--- src/rtl/muldiv_pkg.sv ---
// muldiv_pkg: shared encodings for the RV32M multiply/divide sequencer
package muldiv_pkg;
  typedef enum logic [2:0] {
    F3_MUL, F3_MULH, F3_MULHSU, F3_MULHU, F3_DIV, F3_DIVU, F3_REM, F3_REMU
  } funct3_e;
  typedef enum logic [2:0] {S_IDLE, S_MUL, S_DIV, S_FIX, S_DONE} state_e;
  // most-negative dividend; the top XLEN bits are taken by the user
  localparam logic [63:0] OVF_DIVIDEND_MAX = 64'h8000_0000_0000_0000;
endpackage

--- src/rtl/muldiv_decode.sv ---
// muldiv_decode: maps funct3 to operation class and operand signedness
module muldiv_decode
  import muldiv_pkg::*;
(
  input  logic [2:0] i_funct3,
  output logic       o_is_div,
  output logic       o_is_rem,
  output logic       o_a_signed,
  output logic       o_b_signed,
  output logic       o_want_high
);
  funct3_e w_f;
  assign w_f         = funct3_e'(i_funct3);
  assign o_is_div    = i_funct3[2];
  assign o_is_rem    = i_funct3[2] & i_funct3[1];
  assign o_a_signed  = w_f inside {F3_MULH, F3_MULHSU, F3_DIV, F3_REM};
  assign o_b_signed  = w_f inside {F3_MULH, F3_DIV, F3_REM};
  assign o_want_high = !i_funct3[2] && w_f != F3_MUL;
endmodule

--- src/rtl/muldiv_seq.sv ---
// muldiv_seq: multi-cycle RV32M multiply/divide sequencer with start/done handshake
module muldiv_seq
  import muldiv_pkg::*;
#(
  parameter int XLEN     = 32,
  parameter bit FAST_MUL = 1'b0
) (
  input  logic            clk,
  input  logic            rst_n,
  input  logic            start,
  input  logic [2:0]      funct3,
  input  logic [XLEN-1:0] op_a,
  input  logic [XLEN-1:0] op_b,
  input  logic            flush,
  output logic            busy,
  output logic            done,
  output logic [XLEN-1:0] result
);
  localparam int CW = $clog2(XLEN) + 1;
  localparam logic [XLEN-1:0] OVF = OVF_DIVIDEND_MAX[63 -: XLEN];
  state_e            r_state;
  logic [CW-1:0]     r_cnt;
  logic [2*XLEN-1:0] r_acc;
  logic [XLEN-1:0]   r_mb, r_res, r_result;
  logic              r_is_div, r_is_rem, r_high, r_a_neg, r_b_neg, r_busy, r_done;
  logic              w_is_div, w_is_rem, w_a_signed, w_b_signed, w_high;
  logic              w_a_neg, w_b_neg, w_dz, w_ovf, w_last;
  logic [XLEN-1:0]   w_mag_a, w_mag_b, w_q, w_r, w_fix_res;
  logic [XLEN:0]     w_sum, w_trial;
  logic [2*XLEN-1:0] w_prod, w_fix;
  muldiv_decode u_decode (
    .i_funct3   (funct3),
    .o_is_div   (w_is_div),
    .o_is_rem   (w_is_rem),
    .o_a_signed (w_a_signed),
    .o_b_signed (w_b_signed),
    .o_want_high(w_high)
  );
  assign w_a_neg = w_a_signed & op_a[XLEN-1];
  assign w_b_neg = w_b_signed & op_b[XLEN-1];
  assign w_mag_a = w_a_neg ? -op_a : op_a;
  assign w_mag_b = w_b_neg ? -op_b : op_b;
  assign w_dz    = w_is_div && op_b == '0;
  assign w_ovf   = w_is_div && w_b_signed && op_a == OVF && op_b == '1;
  assign w_last  = r_cnt == CW'(XLEN - 1);
  // shift-add: low half of r_acc holds the shrinking multiplier
  assign w_sum   = {1'b0, r_acc[2*XLEN-1:XLEN]} + (r_acc[0] ? {1'b0, r_mb} : '0);
  // restoring divide: r_acc = {remainder, dividend/quotient}
  assign w_trial = r_acc[2*XLEN-1:XLEN-1] - {1'b0, r_mb};
  assign w_prod  = {{XLEN{1'b0}}, w_mag_a} * {{XLEN{1'b0}}, w_mag_b};
  assign w_fix   = (r_a_neg ^ r_b_neg) ? -r_acc : r_acc;
  assign w_q     = (r_a_neg ^ r_b_neg) ? -r_acc[XLEN-1:0] : r_acc[XLEN-1:0];
  assign w_r     = r_a_neg ? -r_acc[2*XLEN-1:XLEN] : r_acc[2*XLEN-1:XLEN];
  assign w_fix_res = r_is_div ? (r_is_rem ? w_r : w_q)
                              : (r_high ? w_fix[2*XLEN-1:XLEN] : w_fix[XLEN-1:0]);
  assign busy   = r_busy;
  assign done   = r_done;
  assign result = r_result;
  always_ff @(posedge clk or negedge rst_n) begin
    if (!rst_n) begin
      r_state  <= S_IDLE;
      r_cnt    <= '0;
      r_acc    <= '0;
      r_mb     <= '0;
      r_res    <= '0;
      r_result <= '0;
      r_is_div <= 1'b0;
      r_is_rem <= 1'b0;
      r_high   <= 1'b0;
      r_a_neg  <= 1'b0;
      r_b_neg  <= 1'b0;
      r_busy   <= 1'b0;
      r_done   <= 1'b0;
    end else begin
      r_busy <= !flush && r_state inside {S_MUL, S_DIV, S_FIX};
      r_done <= !flush && r_state == S_DONE;
      if (!flush && r_state == S_DONE) r_result <= r_res;
      if (flush) r_state <= S_IDLE;
      else case (r_state)
        S_IDLE: if (start) begin
          r_is_div <= w_is_div;
          r_is_rem <= w_is_rem;
          r_high   <= w_high;
          r_a_neg  <= w_a_neg;
          r_b_neg  <= w_b_neg;
          r_mb     <= w_mag_b;
          r_cnt    <= '0;
          r_acc    <= (w_is_div || !FAST_MUL) ? {{XLEN{1'b0}}, w_mag_a} : w_prod;
          r_res    <= w_dz ? (w_is_rem ? op_a : '1) : (w_is_rem ? '0 : op_a);
          r_state  <= (w_dz || w_ovf) ? S_DONE : w_is_div ? S_DIV : FAST_MUL ? S_FIX : S_MUL;
        end
        S_MUL: begin
          r_acc   <= {w_sum, r_acc[XLEN-1:1]};
          r_cnt   <= r_cnt + 1'b1;
          r_state <= w_last ? S_FIX : S_MUL;
        end
        S_DIV: begin
          r_acc   <= w_trial[XLEN] ? {r_acc[2*XLEN-2:0], 1'b0}
                                   : {w_trial[XLEN-1:0], r_acc[XLEN-2:0], 1'b1};
          r_cnt   <= r_cnt + 1'b1;
          r_state <= w_last ? S_FIX : S_DIV;
        end
        S_FIX: begin
          r_res   <= w_fix_res;
          r_state <= S_DONE;
        end
        default: r_state <= S_IDLE;
      endcase
    end
  end
endmodule

--- config.mk ---
export PLATFORM = ihp-sg13g2
export DESIGN_NAME = muldiv_seq
export DESIGN_NICKNAME = d
export VERILOG_FILES = /design/src/rtl/muldiv_pkg.sv /design/src/rtl/muldiv_decode.sv /design/src/rtl/muldiv_seq.sv
export SDC_FILE = /design/constraint.sdc
export NUM_CORES = 1
export LEC_CHECK = 0
export BUFFER_PORTS_ARGS = -buffer_cell sg13g2_buf_4
export CAP_MARGIN = 5
export CORE_MARGIN = 17
export CORE_UTILIZATION = 35
export DETAILED_ROUTE_END_ITERATION = 12
export PLACE_DENSITY = 0.48
export SETUP_SLACK_MARGIN = 0.5
export SYNTH_ARGS = -nofsm -noshare
export SYNTH_HDL_FRONTEND = slang
export SYNTH_SLANG_ARGS = --single-unit
--- constraint.sdc ---
create_clock -name clk -period 8 [get_ports clk]
set_input_delay 1.6 -clock clk [delete_from_list [all_inputs] [get_ports clk]]
set_output_delay 1.6 -clock clk [all_outputs]
set_load 0.05 [all_outputs]
== Word level (Yosys, flattened, before mapping) ==
Cells that the tools add are included.

* Latch bits: 0
* Word-level logic and storage cells: 89
* Memory bits (writable): 0
* Output and inout bits: 34
* Memories: 0
* Register bits after elaboration: 176
* ROM bits: 0

* Equal/unequal tests: 13
* $add $sub $neg: 8
* Shift-type cells: 0
* Bitwise logic cells: 5
* Reduce and logical (&&, ||, !) cells: 24
* $mul: 0
* Muxes and demuxes: 26
* Order comparisons: 0
* Divide/modulo/power cells: 0

{| class="wikitable"
|+ Operators with widths
! cell !! count
|-
| $mux 32 || 12
|-
| $mux 64 || 3
|-
| $pmux 64 s3 || 1
|-
| $neg 32->32 || 4
|-
| $eq 32x32->1 const B || 2
|-
| $neg 64->64 || 1
|-
| $pmux 32 s2 || 1
|-
| $add 32x32->33 || 1
|-
| $sub 33x32->33 || 1
|-
| $logic_not 32->1 || 1
|-
| $pmux 3 s4 || 1
|-
| $pmux 6 s2 || 1
|-
| $reduce_and 3->1 || 4
|-
| $reduce_bool 3->1 || 4
|-
| $eq 3x2->1 const B || 3
|-
| $eq 3x3->1 const B || 3
|-
| $mux 3 || 3
|-
| $logic_and 1x1->1 || 7
|-
| $add 6x1->6 const B || 1
|-
| $eq 3x1->1 const B || 2
|-
| $eq 6x5->1 const B || 1
|-
| $mux 6 || 1
|-
| $mux 2 || 2
|-
| $reduce_bool 2->1 || 2
|-
| other kinds (11) || 14
|}

== Longest topological paths before layout ==
Gate-level depths: netlist (run 1).

* Depth in word-level cells: 10
* Mapped depth: 21
* Gate-level depth less buffers: 14

== Modules after synthesis ==
From an unflattened synthesis (run 1), not the netlist that was laid out.

* Cell total of the unflattened synthesis: 2,418
* Area total of the unflattened synthesis: 30,698.1 um^2

{| class="wikitable"
|+ Modules (own cells, without submodules)
! module !! cells an instance !! area each (um^2) !! times used
|-
| muldiv_seq || 2,411 || 30,621.9 || 1
|-
| muldiv_decode || 7 || 76.2 || 1
|}

== Least setup slack after synthesis (run 1) ==
OpenSTA, ideal clock, no wires.

* Kind: input-to-reg
* Start: input port op_b[1]
* End: register r_res[1]
* Required time: 7.862 ns
* Path slack: 3.951 ns
* Path buffers: 8
* Data arrival time: 3.910 ns
* Cell stages on the path: 21
* Cells stage by stage: buf_8 -> nor4_2 -> and4_1 -> buf_2 -> nand4_1 -> or2_1 -> buf_2 -> or4_1 -> buf_4 -> nor4_2 -> nand3b_1 -> or3_1 -> buf_4 -> nor4_2 -> and2_1 -> or2_1 -> buf_2 -> buf_8 -> buf_8 -> a21oi_1 -> a221oi_1

* Cells in the longest elaborated chain, start to end: 5

{| class="wikitable"
|+ RTL lines
! element !! line !! text
|-
| from (decl) || muldiv_seq.sv:13 || <nowiki>input logic [XLEN-1:0] op_b,</nowiki>
|-
| $logic_not 32->1 || muldiv_seq.sv:43 || <nowiki>assign w_dz = w_is_div && op_b == '0;</nowiki>
|-
| $logic_and 1x1->1 || muldiv_seq.sv:43 ||
|-
| $mux 32 || muldiv_seq.sv:89 || <nowiki>r_res <= w_dz ? (w_is_rem ? op_a : '1) : (w_is_rem ? '0 : op_a);</nowiki>
|-
| $mux 32 || muldiv_seq.sv:80 || <nowiki>S_IDLE: if (start) begin</nowiki>
|-
| $pmux 32 s2 || muldiv_seq.sv:79 || <nowiki>else case (r_state)</nowiki>
|-
| to (signal assigned) || muldiv_seq.sv:89 ||
|-
| to (signal assigned) || muldiv_seq.sv:104 || <nowiki>r_res <= w_fix_res;</nowiki>
|-
| to (decl) || muldiv_seq.sv:24 || <nowiki>logic [XLEN-1:0] r_mb, r_res, r_result;</nowiki>
|}

No other way between the ends. The select of a mux whose other input is x is not followed.
A chain may end at the register's enable or synchronous reset.

== Final worst setup path (run 1) ==
* Start: input port op_b[1]
* End: register r_res[2]

Same word-level chain as after synthesis.

==> flow_summary.ini, run 1 <==
[status]
outcome = finished with violations
failed_checks = max-fanout violations

[hold_path]
hold_path_class = register to register
worstHoldPathCells = 2
hold_end = result[24]
min_from = result[24]

[yosys]
synth_warnings = 1
synth_area_um2 = 29800
synthMuxAreaShare = 0.0366
ys_seq_area_frac = 0.289
yosys-top-cells-count = 293 x o21ai_1, 290 x buf_1, 233 x nand2_1
ys_types = 33
synth_comb_area_leader = simple AND/OR/NAND/NOR gates
synth_top_area_share = 0.289
synth_compound_area_frac = 0.222
yosys.area.top_type = dfrbpq_1
ys.flop_type = dfrbpq_1
synth.area.top_cells = dfrbpq_1 29%, xnor2_1 9.2%, o21ai_1 8.9%
syn_inst = 2354
synth_xor_area_frac = 0.119
yosys.area_share.simple = 0.229
synth_area_per_cell_um2 = 12.7
synth-seq-cells = 176
synth_fp_nets = 2425
yosysMostFrequentCell = o21ai_1

[timing]
rsz0062_at_grt = false
fanout_violations = 1
setup_ws_ps = 3370
period_share = 0.579
hold_viol_final = 0
setup_viol = 0
finalMaxSlewViolations = 0
skew_ps = 12.4
tightest_slew_ps = 845
max_freq_ghz = 0.216
period_minus_slack_ps = 4630
max_slew_margin = 0.663
setup-tns-final_ps = 0

[clock_network]
cts_resized = 0
hold_buffers = 0
insertion_delay_ps = 310
clkTransAtPathRegs_ps = 20
clk_path_buf_depth = 3
cts_root_buffer = buf_16
cts_tree = done
post_cts.repair.setup_buffers = 0
clock_sinks = 176
cts-buffers-inserted = 49
htree_levels = 5

[critical_path]
cp.arrival_ps = 4790
rr_startpoint = r_acc[31]
critPathMaxFanout = 8
required_ps = 8160
cp-end-kind = register
rr_worst_depth = 16
crit_path_start_kind = input pin
timing.rr.end = r_acc[43]
reg2reg_slack_ps = 3850
critical_path_class = input pin to register

[floorplanning]
num_tap_cells = 0
rows = 76
coreArea_um2 = 83700
initial_core_util = 0.356
die_y_um = 326
io_pins = 105
die_x_um = 326
dieArea_um2 = 106000

[power_and_ir_drop]
powerDensity_nw_per_um2 = 132
p_leak_nw = 3340
ir_worst_vdd_v = 0.00420

[global_routing]
grt_start_max_net_pins = 17
grt.overflow.total = 0
antenna_found_initial = 0
grt_pass1_vias = 16514
grtUsageTotal = 0.0930
grt_pass1_wl_um = 115000

[detailed_routing]
drc_errors = 0
vias_per_cell = 6.63
routedWlPerCell_um = 31.3
drt_pre_antenna_iters = 5
drtAntennaViolNets = 0
routed_wl_um = 75900
drt-initial-drc-count = 986
vias = 16087

[layout]
nNetsFinal = 2484
syn_to_final_growth_pct = 9.62
diodes = 0
nFillCells = 5456
drive_above_1_share = 0.0659
design_area_um2 = 32700

[placement]
placed_area_um2 = 30300
pre_cts_slack_ps = 3120
io_buffers = 104
routabilityCongestion = 0.497
hpwl_um = 62200

[flow_run]
drv_cap = 0
==> sequential cells by signal, summed over array words and instances, names as in the netlist, 3 cells and up <==
register,cells
r_acc,64
r_cnt,6
r_mb,32
r_res,32
r_state,3
result,32
==> area by class of cell <==
| type | count | area, um^2 | share of cell area |
|---|---|---|---|
| Inverter | 80 | 435 | 0.0133 |
| Clock inverter | 16 | 87.1 | 0.00267 |
| Multi-Input combinational cell | 1767 | 18100 | 0.553 |
| Timing Repair Buffer | 339 | 3220 | 0.0985 |
| Sequential cell | 176 | 8620 | 0.264 |
| Clock buffer | 49 | 2220 | 0.0681 |
==> routing by layer <==
metal   global-route usage  wire, um
Metal2               0.200     34700
Metal3               0.173     39300
Metal4            0.000439      1930
Metal5                   0        20
==> placed cells by master (no fill, tap or decap), types with 46 or more instances in the layout <==
cell | synthesis | layout
a221oi_1 | 60 | 60
a22oi_1 | 93 | 93
buf_4 | 8 | 104
nor3_1 | 60 | 60
nand2_1 | 233 | 233
buf_1 | 290 | 235
a21oi_1 | 179 | 179
mux2_1 | 60 | 60
xor2_1 | 57 | 57
dfrbpq_1 | 176 | 176
and2_1 | 46 | 46
xnor2_1 | 188 | 188
nand3_1 | 46 | 46
inv_1 | 80 | 96
nand2b_1 | 48 | 48
o21ai_1 | 293 | 293
nor2_1 | 210 | 210
buf_16 | 1 | 49
==> worst max-delay path by stage <==
| stage | startpoint | to | slack (ps) | depth (start not counted) |
|---|---|---|---|---|
| CTS | op_b[1] | r_res[1] | 3460 | 17 |
| global route | op_b[1] | r_res[2] | 3110 | 17 |
| floorplan | op_b[1] | r_res[1] | 3950 | 21 |
| global placement | op_b[1] | r_res[6] | 3150 | 18 |
| detailed placement | op_b[1] | r_res[6] | 3120 | 18 |
| finish | op_b[1] | r_res[2] | 3370 | 17 |
==> through the flow <==
stage / util / power (W) / std cells / hold WS [ps]
finish: 0.390 / 0.00432 / 2427 / 287
global route: 0.390 / 0.00456 / 2427 / 311
CTS: 0.390 / 0.00432 / 2427 / 288
detailed placement: 0.363 / 0.00305 / 2362 / 281
global placement: 0.363 / 0.00304 / 2362 / 274
floorplan: - / 0.00268 / 2354 / 262
==> power breakdown <==
group          switching (W)  total [W]  internal (W)
sequential          0.000173    0.00162       0.00145
clock               0.000366    0.00126      0.000893
combinational       0.000875    0.00143      0.000559
==> worst max-delay path, stage by stage <==
cell and delay [ps]:
buf_4 70, nor4_2 180, and4_1 240, nand4_1 160
or2_1 150, or4_1 220, nor4_2 150, nand3b_1 200
or3_1 220, nor4_2 410, and2_1 190, or2_1 170
buf_1 190, buf_1 180, buf_1 180, a21oi_1 100
a221oi_1 160
==> cell families (layout without fill, tap and decap cells) <==
logic type,Yosys count,after routing
AO/OA/AOI/OAI,660,660
XOR/XNOR,245,245
buffers and inverters,411,484
flip-flops,176,176
multiplexers,60,60
AND/OR/NAND/NOR,802,802
(Power assumes the default switching activity.)
==> run 2, diff against run 1 <==
--- a/config.mk
+++ b/config.mk
@@ -10,7 +10,7 @@
 export CORE_MARGIN = 17
 export CORE_UTILIZATION = 35
 export DETAILED_ROUTE_END_ITERATION = 12
-export PLACE_DENSITY = 0.48
+export PLACE_DENSITY = 0.49
 export SETUP_SLACK_MARGIN = 0.5
 export SYNTH_ARGS = -nofsm -noshare
 export SYNTH_HDL_FRONTEND = slang
==> constraint.sdc (replaced) <==
create_clock -name clk -period 3.75 [get_ports clk]
set_input_delay 0.75 -clock clk [delete_from_list [all_inputs] [get_ports clk]]
set_output_delay 0.75 -clock clk [all_outputs]
set_load 0.05 [all_outputs]
==> flow_summary.ini, run 2 (same netlist as run 1, synthesis figures left out) <==
[status]
outcome = finished with violations
failed_checks = max-fanout violations

[global_routing]
grt.overflow.total = 0
grt_start_max_net_pins = 17
grt_pass1_vias = 16656
antenna_found_initial = 0
grtUsageTotal = 0.0947
grt_pass1_wl_um = 118000

[clock_network]
htree_levels = 5
clock_sinks = 176
cts-buffers-inserted = 49
clkTransAtPathRegs_ps = 20
cts_tree = done
hold_buffers = 0
insertion_delay_ps = 320
clk_path_buf_depth = 3
cts_root_buffer = buf_16

[power_and_ir_drop]
ir_worst_vdd_v = 0.00487
powerDensity_nw_per_um2 = 280
power_w = 0.00929
p_leak_nw = 3320

[critical_path]
required_ps = 3940
rr_worst_depth = 15
critical_path_class = input pin to register
reg2reg_slack_ps = 720
timing.rr.end = r_res[10]
critPathMaxFanout = 8
cp.arrival_ps = 3280
crit_path_start_kind = input pin
cp-end-kind = register
crit_end = r_res[20]
rr_startpoint = r_acc[1]
crit_path_start = op_b[1]

[floorplanning]
num_tap_cells = 0
rows = 76
io_pins = 105
initial_core_util = 0.356
die_y_um = 326
dieArea_um2 = 106000
coreArea_um2 = 83700
die_x_um = 326

[timing]
fanout_violations = 1
period_minus_slack_ps = 3090
max_freq_ghz = 0.323
skew_ps = 25.7
setup_viol = 0
hold_viol_final = 0
period_share = 0.825
setup_ws_ps = 658
tightest_slew_ps = 607
setup-tns-final_ps = 0
rsz0062_at_grt = true
max_slew_margin = 0.758
finalMaxSlewViolations = 0

[detailed_routing]
wl_metal3_um = 40000
drt-initial-drc-count = 960
vias = 16321
vias_per_cell = 6.62
wl_metal4_um = 2120
drtAntennaViolNets = 0
drt_pre_antenna_iters = 4
routedWlPerCell_um = 31.5
drc_errors = 0
wl_metal2_um = 35400
highest_layer = Metal5
routed_wl_um = 77700

[layout]
final_cell_mix = 293 x o21ai_1, 250 x buf_1, 233 x nand2_1
largest_register = r_acc
layout_commonest_cell = o21ai_1
diodes = 0
postLayoutCoreUtil = 0.396
multi_input_area_um2 = 18100
nFillCells = 5417
nNetsFinal = 2524
syn_to_final_growth_pct = 11.3
final_cells = 2467
seqCellArea_um2 = 8620
drive_above_1_share = 0.0794
largest_reg_flops = 64

[placement]
place_inst = 2381
io_buffers = 104
hpwl_um = 63000
pre_cts_slack_ps = 80.1
routabilityCongestion = 0.502

[flow_run]
drv_cap = 0

[hold_path]
hold_path_class = register to register
worstHoldPathCells = 2
-- run 2: cell types whose count changed in the layout (fill, tap and decap cells not counted), moves of 2 or more --
cell,delta
buf_2,+17
nor4_1,-4
nor2_2,+2
and4_2,+2
nor4_2,+4
nor2_1,-2
buf_4,+2
buf_8,+6
buf_1,+15
and4_1,-2
-- run 2: layer usage --
metal,global-route usage,up-vias
Metal5,0.000673,-
Metal4,0.000200,12
Metal3,0.175,380
Metal2,0.206,7621
Metal1,-,8308
-- run 2: cell type report --
class | instances | share of cell area
inverter | 80 | 0.0131
multi-input combinational | 1767 | 0.547
clock buffer | 49 | 0.0670
clock inverter | 16 | 0.00263
sequential | 176 | 0.260
timing repair buffer | 379 | 0.110
-- run 2: timing repair --
| action | CTS | global route |
|---|---|---|
| resized for setup | 2 | 13 |
| gates cloned | 0 | 0 |
| setup buffers | 0 | 21 |
| pin swaps | 0 | 13 |
| endpoints found under the setup margin | 6 | 52 |
-- run 2: metrics by stage --
step           hold slack (ps)  cell area [um^2]
3_3_place_gp               272             30600
2_1_floorplan              262             29800
4_1_cts                    282             32900
3_5_place_dp               276             30600
6_report                   278             33200
5_1_grt                    238             33200
-- run 2: where the power goes --
group          switching (W)  internal, W
clock network       0.000805      0.00191
registers           0.000367      0.00309
logic                0.00189      0.00123
total                0.00306      0.00623
-- run 2: worst min-delay path by stage --
| stage | startpoint | slack (ps) | end |
|---|---|---|---|
| final | r_mb[28] | 280 | r_mb[28] |
| after global routing | r_res[6] | 240 | result[6] |
| after CTS | r_mb[28] | 280 | r_mb[28] |
| after detailed placement | r_mb[28] | 280 | r_mb[28] |
| after global placement | r_mb[20] | 270 | r_mb[20] |
| after floorplan | r_res[17] | 260 | r_res[17] |
-- run 2: worst max-delay path, stage by stage --
cell      delay, ps
buf_4            70
nor4_2          180
and4_1          210
nand4_1         150
or2_1           150
or4_1           200
nor4_2          140
nand3b_1        180
or3_1           210
nor4_2          140
buf_8           130
and2_1          100
or2_2           180
buf_8           110
buf_2           120
a21oi_1          90
o21ai_1          90
a21o_1           80
